**src/rtl/rv32i_pkg.sv**
```systemverilog
// Shared RV32I pipeline definitions used by the fetch, decode and hazard logic.
package rv32i_pkg;

    localparam int unsigned XLEN           = 32;
    localparam int unsigned ROM_ADDR_WIDTH = 10;
    localparam logic [XLEN-1:0] NOP_INSTR  = 32'h0000_0013;

    // Instruction fetch ignores byte offsets, so redirect targets are forced to word alignment.
    function automatic logic [XLEN-1:0] align_word(input logic [XLEN-1:0] addr);
        return {addr[XLEN-1:2], 2'b00};
    endfunction

endpackage

```
**src/rtl/fetch_stage.sv**
```systemverilog
// Instruction-fetch stage: PC register, ROM word addressing and the IF/ID pipeline register.
module fetch_stage #(
    parameter int unsigned                     ROM_ADDR_WIDTH = rv32i_pkg::ROM_ADDR_WIDTH,
    parameter logic [rv32i_pkg::XLEN-1:0]      RESET_PC       = 32'h0000_0000,
    parameter logic [rv32i_pkg::XLEN-1:0]      NOP_INSTR      = rv32i_pkg::NOP_INSTR
) (
    input  logic                      CLK,
    input  logic                      RESET,
    input  logic                      STALL,
    input  logic                      BRANCH_TAKEN,
    input  logic [31:0]               BRANCH_TARGET,
    output logic [ROM_ADDR_WIDTH-1:0] ROM_ADDRESS,
    input  logic [31:0]               ROM_DATA,
    output logic [31:0]               INSTRUCTION,
    output logic [31:0]               PC_OUT,
    output logic                      VALID,
    output logic [31:0]               FETCH_COUNT
);

    logic [31:0] pc_q, pc_d;
    logic [31:0] instr_q, instr_d;
    logic [31:0] pc_out_q, pc_out_d;
    logic        valid_q, valid_d;
    logic [31:0] count_q, count_d;

    // Out-of-range PCs alias onto the ROM by dropping the upper bits.
    assign ROM_ADDRESS = pc_q[ROM_ADDR_WIDTH+1:2];

    always_comb begin
        pc_d     = pc_q;
        instr_d  = instr_q;
        pc_out_d = pc_out_q;
        valid_d  = valid_q;
        count_d  = count_q;
        if (BRANCH_TAKEN) begin
            // Redirect wins over stall: whatever is held in IF/ID is on the wrong path.
            pc_d     = rv32i_pkg::align_word(BRANCH_TARGET);
            instr_d  = NOP_INSTR;
            pc_out_d = '0;
            valid_d  = 1'b0;
        end else if (!STALL) begin
            instr_d  = ROM_DATA;
            pc_out_d = pc_q;
            valid_d  = 1'b1;
            pc_d     = pc_q + 32'd4;
            count_d  = count_q + 32'd1;
        end
    end

    always_ff @(posedge CLK) begin
        if (RESET) begin
            pc_q     <= RESET_PC;
            instr_q  <= NOP_INSTR;
            pc_out_q <= '0;
            valid_q  <= 1'b0;
            count_q  <= '0;
        end else begin
            pc_q     <= pc_d;
            instr_q  <= instr_d;
            pc_out_q <= pc_out_d;
            valid_q  <= valid_d;
            count_q  <= count_d;
        end
    end

    assign INSTRUCTION = instr_q;
    assign PC_OUT      = pc_out_q;
    assign VALID       = valid_q;
    assign FETCH_COUNT = count_q;

endmodule

```
**config.mk**
```make
export PLATFORM = ihp-sg13g2
export DESIGN_NAME = fetch_stage
export DESIGN_NICKNAME = d
export VERILOG_FILES = /design/src/rtl/rv32i_pkg.sv /design/src/rtl/fetch_stage.sv
export SDC_FILE = /design/constraint.sdc
export NUM_CORES = 1
export LEC_CHECK = 0
export ABC_AREA = 1
export ABC_CLOCK_PERIOD_IN_PS = 3900
export BUFFER_PORTS_ARGS = -buffer_cell sg13g2_buf_2
export CORE_MARGIN = 20
export CORE_UTILIZATION = 57
export DETAILED_ROUTE_END_ITERATION = 8
export PLACE_DENSITY = 0.9
export SLEW_MARGIN = 30
export SYNTH_ARGS = -nofsm -noshare
export SYNTH_HDL_FRONTEND = slang
export SYNTH_SLANG_ARGS = --single-unit
```
**constraint.sdc**
```tcl
create_clock -name CLK -period 3.9 [get_ports CLK]
set_input_delay 0.39 -clock CLK [delete_from_list [all_inputs] [get_ports CLK]]
set_output_delay 0.39 -clock CLK [all_outputs]
set_load 0.03 [all_outputs]
```
==> flow_metrics.env, run 1 <==
export IMPL_slew_headroom_pct=87.3
export IMPL_io_buffers=170
export IMPL_p_total_mw=2.98
export IMPL_endpoint_kind="register"
export IMPL_hold_start="ROM_DATA[15]"
export IMPL_drc=0
export IMPL_regToRegStartpoint="pc_q[2]"
export IMPL_drv_fanout=1
export IMPL_drv_cap=0
export IMPL_area_delta_synth_final_pct=31.0
export IMPL_syn_area_um2=10700
export IMPL_synth_top_area_cell="dfrbpq_1"
export IMPL_post_cts_resized=0
export IMPL_die_area_um2=31400
export IMPL_critPathLaunchType="register"
export IMPL_p_leak_nw=335
export IMPL_fmax_mhz=364
export IMPL_crit_fanout=7
export IMPL_layout_nets=1098
export IMPL_htreeDepth=5
export IMPL_syn_inst=681
export IMPL_setup_viol=0
export IMPL_worstMarginPinSlew_ps=318
export IMPL_period_share_pct=70.4
export IMPL_fin_tns_setup_ps=0
export IMPL_rows=35
export IMPL_max_stage_delay_ps=300
export IMPL_diodes=0
export IMPL_synth_area_per_cell_um2=15.8
export IMPL_synth_top_area_share_pct=57.0
export IMPL_post_route_min_period_ps=2750
export IMPL_seq_area_frac_synth_pct=57.0
export IMPL_core_um2=18100
export IMPL_drt_first_iter_violations=287
export IMPL_powerDensity_nw_per_um2=211
export IMPL_ctsRootBufferMaster="buf_4"
export IMPL_tap_cells=0
export IMPL_fin_skew_ps=12.7
export IMPL_ys_types=29
export IMPL_grt_setup_unrepaired="false"
export IMPL_post_route_util_pct=77.8
export IMPL_grt_usage_pct=10.6
export IMPL_ios=175
export IMPL_path_cells="nand2_2 > nor3_2 > nand4_1 > nor3_2 > nand4_1 > nor3_2 > nand4_1 > nor3_2 > nand4_1 > nor3_2 > nand3_1 > nand2_1 > nand2_1 > nand2_2 > a21oi_2"
export IMPL_min_path_type="input port to register"
export IMPL_cp_startpoint="pc_q[2]"
export IMPL_cts_hold_buf=0
export IMPL_antenna_left=0
export IMPL_die_h_um=177
export IMPL_cts_buffers=49
export IMPL_cts_setup_buffers=0
export IMPL_drive_gt1_share_pct=23.1
export IMPL_gr_total_overflow=0
export IMPL_synthFlopType="dfrbpq_1"
export IMPL_setup_worst_path_class="register to register"
export IMPL_grt_pass1_wl_um=37700
export IMPL_cts_buffer_depth=3
export IMPL_drt_pass1_iter_count=5
export IMPL_gp_congestion=0.556
export IMPL_ir_drop_mv=3.62
export IMPL_cts_sinks=125
export IMPL_status="complete, but fails checks"
export IMPL_crit_top_cell="nor3_2"
export IMPL_path_clk_slew_ps=40
export IMPL_viasPerCell=5.38
export IMPL_first_global_vias=5587
export IMPL_slew_viol_final=0
export IMPL_clock_latency_ps=430
export IMPL_die_width_um=177
export IMPL_cpMaxStageDelayCell="nand4_1"
export IMPL_violations="max-fanout violations"
export IMPL_crit_arrival_ps=3050
export IMPL_wirelength_um=24400
export IMPL_dpl_hpwl_um=19000
export IMPL_worstPathRequired_ps=4200
export IMPL_ys_top_cells_by_area="dfrbpq_1, a21oi_1, o21ai_1"
export IMPL_yosys_register_bits=125
export IMPL_cts_tree="done"
export IMPL_start_util_pct=59.4
export IMPL_hold_viol=0
export IMPL_antenna_found_initial=0
export IMPL_via_count=5545
export IMPL_avgRoutedWirePerCell_um=23.7
export IMPL_synth_warnings=1
export IMPL_grt_max_degree=17
layout by cell type, fill, tap and decap left out, drive strengths merged:
master and n:
nand4 11, a21oi 92, inv 107, nor4 4, xnor2 6, and2 1, nor2 48, nand3b 1
buf 269, o21ai 66, nor2b 6, tiehi 125, nand3 33, nand2b 5, a21o 1, nand2 59
xor2 1, dfrbpq 125, nor3 39, a22oi 27, and3 3, tielo 2
path summary, 6_finish.rpt:
check                                  endpoint  slack [ps]  cells past startpoint
worst max-delay path                   pc_q[31]        1150                     15
worst min-delay path            INSTRUCTION[15]         130                      3
worst max register to register         pc_q[31]        1150                     15
worst min register to register       PC_OUT[25]         290                      2
per-stage QoR:
stage	instance area, um^2	hold slack [ps]	setup slack (ps)	instances
6_report	14100	131	1150	1031
5_1_grt	14100	80.7	834	1031
4_1_cts	14100	115	1180	1031
3_5_place_dp	13200	286	1250	979
3_3_place_gp	13200	274	1350	979
2_1_floorplan	11700	290	1610	806
critical path: cells and delay by family (launching register included):
kind             cells  cell delay [ps]
AND/OR/NAND/NOR     14             2360
AO/OA/AOI/OAI        1               50
flip-flops           1              230
synth_stat cells, types with 4 or more instances:
| master | number |
|---|---|
| nand4_1 | 11 |
| xnor2_1 | 6 |
| nor3_1 | 33 |
| a22oi_1 | 27 |
| nand3_1 | 33 |
| nor3_2 | 6 |
| nand2_1 | 56 |
| nand2b_1 | 5 |
| o21ai_1 | 66 |
| buf_1 | 45 |
| a21oi_1 | 90 |
| nor4_1 | 4 |
| nor2_1 | 48 |
| dfrbpq_1 | 125 |
| inv_1 | 99 |
power by group:
group	switching (mW)	internal [mW]
Clock	0.373	0.610
Combinational	0.129	0.0626
Sequential	0.0200	1.78
Total	0.521	2.45
registers in the layout, indices dropped and copies added (netlist names):
register / count
VALID: 1
INSTRUCTION: 32
PC_OUT: 30
FETCH_COUNT: 32
pc_q: 30
layout make-up:
| class | instances | area [um^2] |
|---|---|---|
| Tie cell | 127 | 922 |
| Sequential cell | 125 | 6120 |
| Clock buffer | 49 | 856 |
| Fill cell | 778 | 4020 |
| Inverter | 104 | 582 |
| Timing Repair Buffer | 220 | 1910 |
| Clock inverter | 3 | 16.3 |
| Multi-Input combinational cell | 403 | 3670 |
routing by layer:
| metal | GRT usage (%) | up-vias | share of wire, % | routed length [um] |
|---|---|---|---|---|
| Metal1 | - | 2933 | - | - |
| Metal2 | 26.8 | 2447 | 52 | 12600 |
| Metal3 | 16.3 | 165 | 44 | 10800 |
| Metal4 | 0.494 | 0 | 3.9 | 949 |
| Metal5 | 0 | - | 0 | 0 |
logic make-up (layout without fill, tap and decap cells):
group,after synthesis,after routing,share of synthesized area (%)
buffers and inverters,151,376,8.73
DFF,125,125,57.0
AOI/OAI and AO/OA,186,186,16.3
other,2,127,0.135
xor gates and xnor gates,7,7,0.946
and+or+nand+nor,210,210,16.9
Power figures use the tool's default switching activity.
==> run 2: changes to the inputs <==
Settings changed: ABC_CLOCK_PERIOD_IN_PS 3900 to 2500, CORE_UTILIZATION 57 to 48, PLACE_DENSITY 0.9 to 0.81.
Clock period 3.9 ns to 2.5 ns, I/O delays scaled along.
==> run 2 against run 1 <==
  * The run still ends with max-fanout violations unresolved
  * Worst hold slack got worse by 82 ps
  * Non-clock buffer count rose by 9
  * Critical path depth did not move
  * Sequential share of layout area fell by 2.1 points
  * Total power rose by 94%
  * Sequential cell count did not move
  * Clock power rose to 2.7 times the previous value
  * Setup slack got worse by 990 ps
  * Register-to-register slack got worse by 990 ps
  * Count of clock-buffer cells in the layout did not move
  * Utilization fell by 8.7 points
  * Critical path type unchanged
  * Largest power group unchanged
==> flow_metrics.env, run 2 (synthesis gave the netlist of run 1 again) <==
export IMPL_place_area_um2=13200
export IMPL_max_stage_delay_ps=270
export IMPL_fin_tns_setup_ps=0
export IMPL_antenna_left=0
export IMPL_die_area_um2=36000
export IMPL_post_route_util_pct=69.0
export IMPL_status="complete, but fails checks"
export IMPL_cts_tree="done"
export IMPL_ir_drop_mv=3.83
export IMPL_ctsRootBufferMaster="buf_8"
export IMPL_avgRoutedWirePerCell_um=23.4
export IMPL_grt_usage_pct=9.10
export IMPL_fin_ws_ps=161
export IMPL_drt_first_iter_violations=253
export IMPL_via_count=5504
export IMPL_path_clk_slew_ps=20
export IMPL_layout_nets=1107
export IMPL_core_um2=21400
export IMPL_endpoint_kind="register"
export IMPL_hold_viol=0
export IMPL_diodes=0
export IMPL_worstMarginPinSlew_ps=338
export IMPL_ios=175
export IMPL_cts_hold_buf=0
export IMPL_final_common_cell="buf_2"
export IMPL_critPathLaunchType="register"
export IMPL_crit_top_cell="nor3_2"
export IMPL_htreeDepth=5
export IMPL_fin_skew_ps=4.93
export IMPL_cts_sinks=125
export IMPL_powerDensity_nw_per_um2=389
export IMPL_cts_buffer_depth=3
export IMPL_fmax_mhz=428
export IMPL_slew_headroom_pct=86.5
export IMPL_grt_pass1_wl_um=37500
export IMPL_io_buffers=170
export IMPL_fin_cells=1040
export IMPL_slew_viol_final=0
export IMPL_violations="max-fanout violations"
export IMPL_setup_viol=0
export IMPL_pre_cts_ws_ps=109
export IMPL_die_h_um=190
export IMPL_drc=0
export IMPL_crit_arrival_ps=2580
export IMPL_period_share_pct=93.6
export IMPL_tap_cells=0
export IMPL_area_delta_synth_final_pct=37.7
export IMPL_setup_worst_path_class="register to register"
export IMPL_drive_gt1_share_pct=23.4
export IMPL_first_global_vias=5614
export IMPL_placedCellCount=984
export IMPL_dpl_hpwl_um=19200
export IMPL_path_cells="nand2_2 > nor3_2 > nand4_1 > nor3_2 > nand4_1 > nor3_2 > nand4_1 > nor3_2 > nand4_1 > nor3_2 > buf_2 > nand2_1 > nand2_1 > nand3_1 > a21oi_2"
export IMPL_min_path_type="input port to register"
export IMPL_gp_congestion=0.580
export IMPL_drt_pass1_iter_count=4
export IMPL_p_total_mw=5.76
export IMPL_start_util_pct=50.1
export IMPL_rows=38
export IMPL_clock_latency_ps=370
export IMPL_drv_cap=0
export IMPL_final_cell_area_um2=14800
export IMPL_hold_slack_ps=49.6
export IMPL_gr_total_overflow=0
export IMPL_die_width_um=190
export IMPL_cpMaxStageDelayCell="nand4_1"
export IMPL_p_leak_nw=510
export IMPL_antenna_found_initial=0
export IMPL_post_route_min_period_ps=2340
export IMPL_viasPerCell=5.29
export IMPL_cts_buffers=49
export IMPL_grt_max_degree=17
export IMPL_layout_common_cells="buf_2, dfrbpq_1, tiehi"
export IMPL_crit_fanout=4
export IMPL_worstPathRequired_ps=2740
export IMPL_wirelength_um=24400
export IMPL_drv_fanout=1
[run 2: cell types whose count changed in the layout (fill, tap and decap cells not counted)]
cell	delta
nor2_1	-2
nand2_1	-1
buf_4	-33
nor2_2	+2
and3_1	-1
buf_16	+16
nand2_2	+1
buf_2	+1
buf_1	+8
buf_8	+17
and3_2	+1
[run 2: layout make-up]
type | instances | area (um^2)
Clock buffer | 49 | 1500
Clock inverter | 3 | 16.3
Fill cell | 1051 | 6640
Inverter | 104 | 582
Multi-Input combinational cell | 403 | 3680
Sequential cell | 125 | 6120
Tie cell | 127 | 922
Timing Repair Buffer | 229 | 1970
[run 2: path summary, 6_finish.rpt]
kind                 from               to  slack [ps]  cells after the start
min          ROM_DATA[13]  INSTRUCTION[13]          50                      3
max reg2reg       pc_q[2]         pc_q[29]         160                     15
min reg2reg    PC_OUT[22]       PC_OUT[22]         290                      2
max               pc_q[2]         pc_q[29]         160                     15
[run 2: what timing repair did]
action / 4_1_cts / 5_1_grt
setup endpoints to repair: 0 / 8
setup buffers: 0 / 4
resized for setup: 0 / 4
[run 2: where the power goes]
| part | total [mW] | internal (mW) | switching (mW) |
|---|---|---|---|
| logic | 0.298 | 0.0982 | 0.200 |
| clock network | 2.65 | 1.90 | 0.751 |
| registers | 2.82 | 2.79 | 0.0302 |
[run 2: per-layer routing]
| metal | global-route usage, % | vias up | part of all wire, % | wire [um] |
|---|---|---|---|---|
| Metal1 | - | 2953 | - | - |
| Metal5 | 0 | - | 0.029 | 7 |
| Metal3 | 14.8 | 101 | 46 | 11300 |
| Metal4 | 0.0744 | 2 | 1.8 | 435 |
| Metal2 | 22.3 | 2448 | 52 | 12600 |
[run 2: critical path: cells and delay by family (launching register included)]
kind | cells | cell delay, ps
AOI/OAI and AO/OA | 1 | 60
buffers and inverters | 1 | 140
DFF | 1 | 220
and+or+nand+nor | 13 | 1790
==> run 3: changes to the inputs <==
Settings changed: CORE_UTILIZATION 48 to 35, PLACE_DENSITY 0.81 to 0.63.
==> run 3 against run 2 <==
  * The run still ends with max-fanout violations unresolved
  * Critical path depth grew 4
  * Routed wire length is 2.2% higher
  * Die area up 29%
  * Critical path type unchanged
  * Largest cell class unchanged
  * Highest routed layer unchanged
==> flow_metrics.env, run 3 (synthesis gave the netlist of run 1 again) <==
export IMPL_via_count=5415
export IMPL_die_width_um=215
export IMPL_first_global_vias=5604
export IMPL_drt_pass1_iter_count=4
export IMPL_critPathLaunchType="register"
export IMPL_drv_fanout=1
export IMPL_drc=0
export IMPL_avgRoutedWirePerCell_um=23.9
export IMPL_hold_viol=0
export IMPL_ctsRootBufferMaster="buf_8"
export IMPL_cts_buffers=49
export IMPL_fmax_mhz=449
export IMPL_diodes=0
export IMPL_fin_skew_ps=4.75
export IMPL_grt_max_degree=17
export IMPL_pwr_share_comb_pct=5.1
export IMPL_switchingPower_mw=0.986
export IMPL_sequentialPowerShare_pct=48.8
export IMPL_worstPathRequired_ps=2740
export IMPL_drv_cap=0
export IMPL_slew_viol_final=0
export IMPL_final_common_cell="buf_2"
export IMPL_start_util_pct=36.2
export IMPL_antenna_left=0
export IMPL_cts_sinks=125
export IMPL_viasPerCell=5.20
export IMPL_gr_total_overflow=0
export IMPL_post_route_util_pct=49.8
export IMPL_violations="max-fanout violations"
export IMPL_ios=175
export IMPL_gp_congestion=0.515
export IMPL_ir_drop_mv=3.81
export IMPL_worstMarginPinSlew_ps=381
export IMPL_drive_gt1_share_pct=23.2
export IMPL_cts_hold_buf=0
export IMPL_dpl_hpwl_um=20000
export IMPL_cts_buffer_depth=3
export IMPL_period_share_pct=89.1
export IMPL_wirelength_um=24900
export IMPL_p_leak_nw=1010
export IMPL_hold_slack_ps=54.4
export IMPL_crit_arrival_ps=2470
export IMPL_clock_latency_ps=370
export IMPL_drt_first_iter_violations=193
export IMPL_setup_worst_path_class="register to register"
export IMPL_grt_usage_pct=7.17
export IMPL_die_area_um2=46300
export IMPL_powerDensity_nw_per_um2=389
export IMPL_power_share_clock_pct=46.0
export IMPL_cts_tree="done"
export IMPL_htreeDepth=5
export IMPL_antenna_found_initial=0
export IMPL_post_route_min_period_ps=2230
export IMPL_power_switching_share_pct=17.1
export IMPL_path_clk_slew_ps=20
export IMPL_setup_viol=0
export IMPL_rows=45
export IMPL_layout_common_cells="buf_2, dfrbpq_1, tiehi"
export IMPL_layout_nets=1109
export IMPL_tap_cells=0
export IMPL_area_delta_synth_final_pct=37.9
export IMPL_min_path_type="input port to register"
export IMPL_crit_fanout=4
export IMPL_io_buffers=170
export IMPL_endpoint_kind="register"
export IMPL_slew_headroom_pct=84.8
export IMPL_grt_pass1_wl_um=37400
export IMPL_status="complete, but fails checks"
export IMPL_power_internal_mw=4.78
export IMPL_core_um2=29700
export IMPL_die_h_um=215
## run 3: cell count changes in the layout (fill, tap and decap cells not counted)
| cell | delta |
|---|---|
| and3_2 | -1 |
| nand2_2 | -1 |
| and3_1 | +1 |
| nand2_1 | +1 |
| buf_1 | +1 |
| buf_2 | +1 |
## run 3: through the flow
step                      cell area (um^2)  setup WS (ps)  power (mW)  TNS (ps)  std cells
after floorplan                      11700            354        3.01         0        806
after global placement               13200            160        3.13         0        985
after detailed placement             13200            129        3.13         0        985
after CTS                            14800            221        5.80         0       1037
after global routing                 14800          -6.73        5.94     -6.73       1042
final                                14800            272        5.77         0       1042
## run 3: per-layer routing
metal	vias to the layer above	GRT usage, %	wire length (um)
Metal1	2957	-	-
Metal3	99	12.3	12000
Metal2	2353	16.7	12400
Metal5	-	0	12
Metal4	6	0.0770	579
## run 3: critical path, cell delays in order (launching register included)
cell and delay (ps):
dfrbpq_1 200, nand2_1 70, nor2b_1 100, and2_1 130, nand2_1 80, nor2b_2 80, nand2_1 100, nor3_2 120
and3_1 180, nand4_1 180, nor2_2 110, nand3_1 100, nor2_2 80, nand2_1 90, nor2b_2 80, nand2_1 90
nor2b_2 90, nand2b_1 90, o21ai_1 90, a21oi_1 40
## run 3: worst paths after layout
kind	start	endpoint	slack, ps	depth (start not counted)
setup reg to reg	FETCH_COUNT[0]	FETCH_COUNT[26]	270	19
hold reg to reg	FETCH_COUNT[31]	FETCH_COUNT[31]	280	1
hold / removal	ROM_DATA[6]	INSTRUCTION[6]	50	3
setup / recovery	FETCH_COUNT[0]	FETCH_COUNT[26]	270	19
## run 3: repair_timing
| action | in CTS | in global routing |
|---|---|---|
| setup endpoints to repair | 0 | 6 |
| setup buffers | 0 | 5 |
| resized for setup | 0 | 2 |
## run 3: cell type report
class	instances	area, um^2
inverter	104	582
tie	127	922
clock buffer	49	1500
sequential	125	6120
timing repair buffer	231	1990
multi-input combinational	403	3680
clock inverter	3	16.3
fill	1769	14900
## run 3: power by group through the flow
stage / Clock, mW / Combinational [mW] / Sequential, mW
2_1_floorplan: 0 / 0.144 / 2.86
3_3_place_gp: 0 / 0.296 / 2.83
3_5_place_dp: 0 / 0.297 / 2.84
4_1_cts: 2.68 / 0.299 / 2.82
5_1_grt: 2.79 / 0.331 / 2.82
6_report: 2.65 / 0.297 / 2.82
